File: src/rtl/bus_mux_reg_if.sv
// Bus multiplexer register interface: source data/enables in, registered bus and conflict status out.
// conflict_cnt exists only when BUS_CONFLICT_CNT_EN is defined.
interface bus_mux_reg_if #(
  parameter int unsigned N_SRC  = 24,
  parameter int unsigned DATA_W = 32,
  parameter int unsigned SEL_W  = 5,
  parameter int unsigned CNT_W  = 8
);
  logic [N_SRC*DATA_W-1:0] src_data;
  logic [N_SRC-1:0]        drive_en;
  logic                    bus_stall;
  logic                    conflict_clr;
  logic [DATA_W-1:0]       bus_out;
  logic [SEL_W-1:0]        bus_sel;
  logic                    bus_valid;
  logic                    conflict;
  logic                    conflict_sticky;
`ifdef BUS_CONFLICT_CNT_EN
  logic [CNT_W-1:0]        conflict_cnt;
`endif

  modport master (
`ifdef BUS_CONFLICT_CNT_EN
    input  conflict_cnt,
`endif
    output src_data, drive_en, bus_stall, conflict_clr,
    input  bus_out, bus_sel, bus_valid, conflict, conflict_sticky
  );

  modport slave (
`ifdef BUS_CONFLICT_CNT_EN
    output conflict_cnt,
`endif
    input  src_data, drive_en, bus_stall, conflict_clr,
    output bus_out, bus_sel, bus_valid, conflict, conflict_sticky
  );
endinterface

File: src/rtl/bus_mux_reg.sv
// Registered priority bus multiplexer with multi-driver conflict reporting.
// Optional saturating conflict counter enabled by defining BUS_CONFLICT_CNT_EN.
module bus_mux_reg #(
  parameter int unsigned N_SRC  = 24,
  parameter int unsigned DATA_W = 32,
  parameter int unsigned SEL_W  = 5,
  parameter int unsigned CNT_W  = 8
) (
  input logic          clock,
  input logic          clear,
  bus_mux_reg_if.slave bus
);

  logic [SEL_W-1:0]  selNext;
  logic [DATA_W-1:0] dataNext;
  logic              anyDrv;
  logic              multi;

  // Priority encode: scanning downward lets the lowest set index win.
  always_comb begin
    selNext  = '0;
    dataNext = '0;
    for (int i = int'(N_SRC) - 1; i >= 0; i--) begin
      if (bus.drive_en[i]) begin
        selNext  = SEL_W'(i);
        dataNext = bus.src_data[i*DATA_W +: DATA_W];
      end
    end
  end

  assign anyDrv = |bus.drive_en;
  // Clearing the lowest set bit leaves something only if two or more were set.
  assign multi  = |(bus.drive_en & (bus.drive_en - N_SRC'(1)));

  // Bus register keeps its last value when nobody drives or the bus is stalled.
  always_ff @(posedge clock or negedge clear) begin
    if (!clear) begin
      bus.bus_out   <= '0;
      bus.bus_sel   <= '0;
      bus.bus_valid <= 1'b0;
    end else begin
      bus.bus_valid <= anyDrv & ~bus.bus_stall;
      if (anyDrv && !bus.bus_stall) begin
        bus.bus_out <= dataNext;
        bus.bus_sel <= selNext;
      end
    end
  end

  // Conflict pulse and sticky flag; a new conflict beats a same-cycle clear.
  always_ff @(posedge clock or negedge clear) begin
    if (!clear) begin
      bus.conflict        <= 1'b0;
      bus.conflict_sticky <= 1'b0;
    end else begin
      bus.conflict        <= multi;
      bus.conflict_sticky <= multi | (bus.conflict_sticky & ~bus.conflict_clr);
    end
  end

`ifdef BUS_CONFLICT_CNT_EN
  localparam logic [CNT_W-1:0] CntMax = '1;

  always_ff @(posedge clock or negedge clear) begin
    if (!clear) begin
      bus.conflict_cnt <= '0;
    end else if (bus.conflict_clr) begin
      bus.conflict_cnt <= multi ? CNT_W'(1) : '0;
    end else if (multi && bus.conflict_cnt != CntMax) begin
      bus.conflict_cnt <= bus.conflict_cnt + CNT_W'(1);
    end
  end
`endif

endmodule

File: src/flat_wrapper.sv
// flat-port wrapper written by rule: the top's interface ports become plain ports
module bus_mux_reg_flat 
#(
  parameter int unsigned N_SRC  = 24,
  parameter int unsigned DATA_W = 32,
  parameter int unsigned SEL_W  = 5,
  parameter int unsigned CNT_W  = 8
)
  (clock, clear, bus_src_data, bus_drive_en, bus_bus_stall, bus_conflict_clr, bus_bus_out, bus_bus_sel, bus_bus_valid, bus_conflict, bus_conflict_sticky);
  bus_mux_reg_if #(.N_SRC(N_SRC), .DATA_W(DATA_W), .SEL_W(SEL_W), .CNT_W(CNT_W)) bus_i ();
  input logic clock;
  input logic clear;
  input wire logic [$bits(bus_i.src_data)-1:0] bus_src_data;
  input wire logic [$bits(bus_i.drive_en)-1:0] bus_drive_en;
  input wire logic [$bits(bus_i.bus_stall)-1:0] bus_bus_stall;
  input wire logic [$bits(bus_i.conflict_clr)-1:0] bus_conflict_clr;
  output wire logic [$bits(bus_i.bus_out)-1:0] bus_bus_out;
  output wire logic [$bits(bus_i.bus_sel)-1:0] bus_bus_sel;
  output wire logic [$bits(bus_i.bus_valid)-1:0] bus_bus_valid;
  output wire logic [$bits(bus_i.conflict)-1:0] bus_conflict;
  output wire logic [$bits(bus_i.conflict_sticky)-1:0] bus_conflict_sticky;
  assign bus_i.src_data = bus_src_data;
  assign bus_i.drive_en = bus_drive_en;
  assign bus_i.bus_stall = bus_bus_stall;
  assign bus_i.conflict_clr = bus_conflict_clr;
  assign bus_bus_out = bus_i.bus_out;
  assign bus_bus_sel = bus_i.bus_sel;
  assign bus_bus_valid = bus_i.bus_valid;
  assign bus_conflict = bus_i.conflict;
  assign bus_conflict_sticky = bus_i.conflict_sticky;
  bus_mux_reg #(.N_SRC(N_SRC), .DATA_W(DATA_W), .SEL_W(SEL_W), .CNT_W(CNT_W)) u_core (.clock(clock), .clear(clear), .bus(bus_i));
endmodule
File: config.mk
export PLATFORM = ihp-sg13g2
export DESIGN_NAME = bus_mux_reg_flat
export DESIGN_NICKNAME = d
export VERILOG_FILES = /design/src/rtl/bus_mux_reg_if.sv /design/src/rtl/bus_mux_reg.sv /design/src/flat_wrapper.sv
export SDC_FILE = /design/constraint.sdc
export NUM_CORES = 1
export LEC_CHECK = 0
export BUFFER_PORTS_ARGS = -buffer_cell sg13g2_buf_2
export CORE_AREA = 18 18 266 269
export DETAILED_ROUTE_END_ITERATION = 8
export DIE_AREA = 0 0 284 287
export SLEW_MARGIN = 20
export SYNTH_ARGS = -nofsm -noshare
export SYNTH_HDL_FRONTEND = slang
export SYNTH_SLANG_ARGS = --single-unit
File: constraint.sdc
create_clock -name clock -period 2.6 [get_ports clock]
set_clock_uncertainty 0.2 [all_clocks]
set_input_delay 0.13 -clock clock [delete_from_list [all_inputs] [get_ports clock]]
set_output_delay 0.13 -clock clock [all_outputs]
set_load 0.02 [all_outputs]
==> metrics, run 1 <==
outcome=finished, final reports clean; Final Hold Fails=0; post-synthesis average cell area=10.6 sq um; vias in the first global route=15500; critical path endpoint category=flop; Cell Int Power=1.75 mW; worst skew pair latency=0.18 ns; Die H=287 um; Starting Density=25.6%; DRC Markers=0; clk slew on worst S/H paths=0.03 ns; max-fanout violation count=0; Synth Instances=1496; Post-DRT Antenna Nets=0; first-pass GRT wire length=137000 um; Yosys reg bits=40; DP HPWL=94000 um; worst vdd ir=2970 uV; Net Count, Synth=2292; setup ws final=0.525 ns; part of the power in registers=34.2%; Setup Slack @ Placement=0.303 ns; pin count of the biggest net entering global routing=9; vias=16000; relative slew slack=77.2%; Worst Hold Class=input pin to async pin; leakage power=2470 nW; Total GRT Usage=15.8%; Clock Path Buffers=2; core area=61800 sq um; post-placement cell count=2375; Die ar.=81500 sq um; drt initial violations=1870; GRT Residual Overflow=0; CTS tree=built; register area share after synthesis=12.4%; number of buffers created by CTS=9; mapped cell area=15800 sq um; Synth-to-Final Area Change=50.0%; RSZ-0062 raised after global routing=no; Slew Viols, Final=0; fin nets=3185; sw frac=35.7%; design area=23700 sq um; CTS H-Tree Depth=3; most common cell after layout, fill and taps aside=buf_2; part of the power in the clock network=16.4%; final wirelength=103000 um; RePlAce Congestion=0.701; f_max=0.482 GHz; pwr dens=115 nW/um^2; Worst EP required=2.45 ns; fraction of layout cells with a size suffix above 1=35.8%; Pre-antenna DRT Iters=5; Gate power share=49.4%; Port Buf Inserts=835; Worst Tran Pin Value=0.572 ns; Post-CTS Setup Repair Bufs=0; diode count=0; critical path peak fanout=8; Max-cap violations=0; fin cells=2387; sum of negative setup slack=0 ns; commonest non-fill, non-tap cells in the layout=841 x buf_2, 202 x o21ai_1, 201 x inv_1, 201 x buf_1, 184 x a21oi_1; Distinct cells, synth=31; drt wl/cell=43.3 um; Top Ports=836; Via density=6.72; Primary FF master, synth=dfrbpq_1; net switching power=0.971 mW; site row count=66; antenna violations before repair=0; Sink Count=40; Tapcells=0; # fillers=4311; Synth warnings=1; Startpoint Class=input pin; DP Area=23400 sq um; endpoints failing setup=0; fin crit period=2.08 ns; # resized after CTS=0; hold_buf cts=3; Root Buffer=buf_8; CP Class=input pin to flop; Final period util=79.8%; Crit path arrival time=1.93 ns; Die W=284 um
-- state kept, by name (all words and copies together) (netlist names) --
| signal | count |
|---|---|
| u_core.bus.bus_out | 32 |
| u_core.bus.bus_sel | 5 |
| u_core.bus.bus_valid | 1 |
| u_core.bus.conflict | 1 |
| u_core.bus.conflict_sticky | 1 |
-- cells in the mapped netlist (4+ instances only) --
library cell,number,share of area (%)
a21o_1,24,1.9
a21oi_1,184,11
a221oi_1,165,15
a22oi_1,89,6.1
and2_1,17,0.98
and3_1,7,0.56
and4_1,17,1.6
buf_1,126,5.8
buf_2,24,1.4
buf_4,6,0.55
buf_8,4,0.60
dfrbpq_1,40,12
inv_1,201,6.9
nand2_1,41,1.9
nand2b_1,117,6.7
nand3_1,29,1.7
nand3b_1,9,0.72
nand4_1,44,3.0
nor2_1,35,1.6
nor2b_1,60,3.4
nor3_1,7,0.40
nor4_1,15,1.0
o21ai_1,202,12
or2_1,12,0.69
or4_1,9,0.83
-- power by group through the flow --
stage               sequential, mW  combinational [mW]  clock, mW
global route                 0.935                1.44      0.483
detailed placement           0.936                1.31          0
finish                       0.930                1.34      0.446
global placement             0.935                1.30          0
CTS                          0.930                1.31      0.457
floorplan                    0.965               0.526          0
-- worst paths after layout --
| path | startpoint | endpoint | slack [ns] | cells after the start |
|---|---|---|---|---|
| max in group asynchronous | clear | u_core.bus.bus_out[16] | 1.52 | 3 |
| min | clear | u_core.bus.bus_out[11] | 0.02 | 1 |
| min reg2reg | u_core.bus.bus_sel[4] | u_core.bus.bus_sel[4] | 0.10 | 2 |
| max reg2reg | u_core.bus.conflict_sticky | u_core.bus.conflict_sticky | 1.73 | 3 |
| min in group clock | bus_src_data[4] | u_core.bus.bus_out[4] | 0.02 | 3 |
| max | bus_drive_en[14] | u_core.bus.bus_out[1] | 0.52 | 8 |
-- stage by stage --
step / total power [mW] / hold slack (ns) / util (%)
after detailed placement: 2.24 / 0.0895 / 37.9
final: 2.72 / 0.0187 / 38.4
after CTS: 2.70 / 0.00131 / 38.4
after global placement: 2.23 / 0.0871 / 37.9
after global routing: 2.86 / 0.00590 / 38.4
after floorplan: 1.49 / 0.0270 / -
-- logic make-up (layout without fill, tap and decap cells) --
logic type | Yosys count | count (layout) | synth area share, %
AO/OA/AOI/OAI | 665 | 665 | 45.5
buffers and inverters | 365 | 1256 | 16.2
AND/OR/NAND/NOR | 424 | 424 | 25.7
flip-flops | 40 | 40 | 12.4
multiplexers | 2 | 2 | 0.230
-- worst max-delay path, cell delays in order --
cell and delay (ns):
buf_2 0.10, nor4_1 0.50, nand4_1 0.27, a21oi_2 0.29, buf_1 0.24, buf_1 0.19, or4_1 0.14, o21ai_1 0.06
-- routing by layer --
layer	wire length [um]	vias up	part of all wire, %	GRT usage, %
Metal5	480	-	0.46	0.131
Metal4	8340	38	8.1	1.34
Metal3	50800	1085	49	27.6
Metal2	43700	7628	42	34.9
Metal1	-	7295	-	-
-- final cells by class --
cell class,instances,area (sq um),share of cell area [%]
clock buffers,9,212,0.896
multi-input cells,1091,11300,47.6
flip-flops and latches,40,1960,8.27
inverters,202,1110,4.69
repair buffers,1045,9140,38.5
No activity file was read; power rests on OpenSTA's default activity.
==> inputs of run 2 (changes only) <==
CORE_AREA = 18 18 270 273   (was 18 18 266 269)
DIE_AREA = 0 0 288 291   (was 0 0 284 287)
clock period = 2.15 ns   (was 2.6 ns; I/O delays follow)
==> run 2 against run 1 <==
Worst setup slack got worse by 0.49 ns. Sequential share of layout area is 0.20 points lower. Die area increased by 2.8%. Power up 23%. Largest power group unchanged. Clock-buffer cell count is the same. Combinational power grew 25%.
==> metrics, run 2 (same netlist as run 1, synthesis figures left out) <==
Crit path arrival time=1.97 ns (was 1.93 ns); worst skew pair latency=0.18 ns (about the same); sum of negative setup slack=0 ns (unchanged); Die W=288 um (was 284 um); Worst Path Buf+Inv=4 (was 3); pin count of the biggest net entering global routing=9 (unchanged); Tapcells=0 (unchanged); Root Buffer=buf_8 (unchanged); multi-input logic area=11300 sq um (unchanged); relative slew slack=78.2% (was 77.2%); final wirelength=104000 um (was 103000 um); Gate power share=49.9% (was 49.4%); part of the power in registers=33.5% (was 34.2%); Total GRT Usage=15.6% (was 15.8%); Worst EP required=2.01 ns (was 2.45 ns); critical path cell sequence=buf_2 > nor4_1 > a21oi_1 > a21oi_2 > buf_2 > buf_1 > a221oi_1 > dlygate4sd3_1 > a22oi_1 (was buf_2 > nor4_1 > nand4_1 > a21oi_2 > buf_1 > buf_1 > or4_1 > o21ai_1); DRC Markers=0 (unchanged); Starting Density=24.8% (was 25.6%); Worst Tran Pin Value=0.546 ns (was 0.572 ns); max-fanout violation count=0 (unchanged); part of the power in the clock network=16.5% (was 16.4%); Metal4 WL post-DR=8600 um (was 8340 um); Pre-antenna DRT Iters=7 (was 5); drt wl/cell=42.8 um (was 43.3 um); first-pass GRT wire length=141000 um (was 137000 um); Metal2 WL=43900 um (was 43700 um); Die H=291 um (was 287 um); GRT Residual Overflow=0 (unchanged); outcome=finished, final reports clean (unchanged); Clock Path Buffers=2 (unchanged); CTS H-Tree Depth=3 (unchanged); R2R depth=3 (unchanged); leakage power=2570 nW (was 2470 nW); Slew Viols, Final=0 (unchanged); cell depth of the worst setup path=9 (was 8); Synth-to-Final Area Change=53.7% (was 50.0%); RSZ-0062 raised after global routing=no (unchanged); drt initial violations=1794 (was 1870); fin crit period=2.11 ns; vias=16300 (was 16000); # fillers=4368 (was 4311); WL Metal3=51100 um (was 50800 um); hold path depth=5; pwr dens=138 nW/um^2 (was 115 nW/um^2); sw frac=35.6% (was 35.7%); Max-cap violations=0 (unchanged); antenna violations before repair=0 (unchanged); vias in the first global route=16100 (was 15500); net switching power=1.19 mW (was 0.971 mW); Die ar.=83800 sq um (was 81500 sq um); critical path peak fanout=8 (unchanged); most common cell after layout, fill and taps aside=buf_2 (unchanged); most used cell, CP=buf_2 (was buf_1); Post-DRT Antenna Nets=0 (unchanged); worst stage delay on the critical path=0.47 ns (was 0.50 ns); endpoints failing setup=0 (unchanged); worst vdd ir=3490 uV (was 2970 uV); CTS tree=built (unchanged); clk slew on worst S/H paths=0.03 ns (about the same); Final period util=98.2%; RePlAce Congestion=0.694 (was 0.701); critical path endpoint category=flop (unchanged); diode count=0 (unchanged); # resized after CTS=0 (unchanged); top flop regs=u_core.bus.bus_out x32, u_core.bus.bus_sel x5 (unchanged); Worst Hold Class=input pin to flop (was input pin to async pin); CP Class=input pin to flop (unchanged); Worst path top cell family by delay=buffers and inverters (was simple AND/OR/NAND/NOR gates); total power=3.34 mW (was 2.72 mW); DP HPWL=94300 um (was 94000 um); Final Hold Fails=0 (unchanged); number of buffers created by CTS=9 (unchanged); fraction of layout cells with a size suffix above 1=35.8% (about the same); Most flops, register=u_core.bus.bus_out (unchanged); register area=1960 sq um (unchanged); Port Buf Inserts=835 (unchanged); crit path max-delay cell type=nor4_1 (unchanged); Cell Int Power=2.15 mW (was 1.75 mW); Sink Count=40 (unchanged); fin nets=3235 (was 3185); f_max=0.474 GHz; commonest non-fill, non-tap cells in the layout=853 x buf_2, 217 x buf_1, 202 x o21ai_1, 201 x inv_1, 184 x a21oi_1 (was 841 x buf_2, 202 x o21ai_1, 201 x inv_1, 201 x buf_1, 184 x a21oi_1); max reg flops=32 (unchanged); site row count=67 (was 66); Startpoint Class=input pin (unchanged); Top Ports=836 (unchanged); Via density=6.68 (was 6.72); core area=63700 sq um (was 61800 sq um)
[run 2: power groups by stage]
stage                     sequential, mW  clock, mW  combinational [mW]
after detailed placement            1.13          0                1.60
after global placement              1.13          0                1.57
final                               1.12      0.553                1.67
after global routing                1.13      0.592                1.79
after floorplan                     1.17          0               0.636
after CTS                           1.12      0.560                1.63
[run 2: area by class of cell]
cell class,instances,area share [%]
Timing Repair Buffer,1095,40.0
Sequential cell,40,8.07
Inverter,202,4.58
Clock buffer,9,0.874
Multi-Input combinational cell,1091,46.4
[run 2: path summary, 6_finish.rpt]
path                                            start                         end  slack [ns]
max reg2reg                u_core.bus.conflict_sticky  u_core.bus.conflict_sticky        1.38
max                                  bus_drive_en[21]       u_core.bus.bus_out[4]        0.04
min reg2reg                    u_core.bus.bus_out[13]      u_core.bus.bus_out[13]        0.12
min                                  bus_src_data[20]      u_core.bus.bus_out[20]        0.03
min in group asynchronous                       clear      u_core.bus.bus_out[28]        0.37
max in group asynchronous                       clear       u_core.bus.bus_out[5]        0.88
[run 2: what timing repair did]
item,4_1_cts,5_1_grt
setup buffers,0,1
endpoints found under the setup margin,0,5
endpoints found under the hold margin,15,0
hold buffers,20,0
[run 2: worst reg2reg max path: stages, from the launching register on]
cell and delay, ns:
dfrbpq_1 0.20, nand2b_1 0.05, nand2b_1 0.05, or4_1 0.15
[run 2: stage by stage]
stage               instance area [sq um]  cells  setup WS, ns  hold WS, ns  util (%)
floorplan                           15800   1496         0.685      0.00451         -
global placement                    23700   2406        0.0853       0.0855      37.3
detailed placement                  23800   2407       0.00328       0.0899      37.3
CTS                                 24300   2436        0.0318      0.00187      38.1
global route                        24300   2437       0.00606      0.00408      38.1
finish                              24300   2437        0.0390       0.0277      38.1
[run 2: layer usage]
metal | GRT usage (%) | share of wire, %
Metal5 | 0.130 | 0.59
Metal4 | 1.39 | 8.3
Metal3 | 27.6 | 49
Metal2 | 34.1 | 42
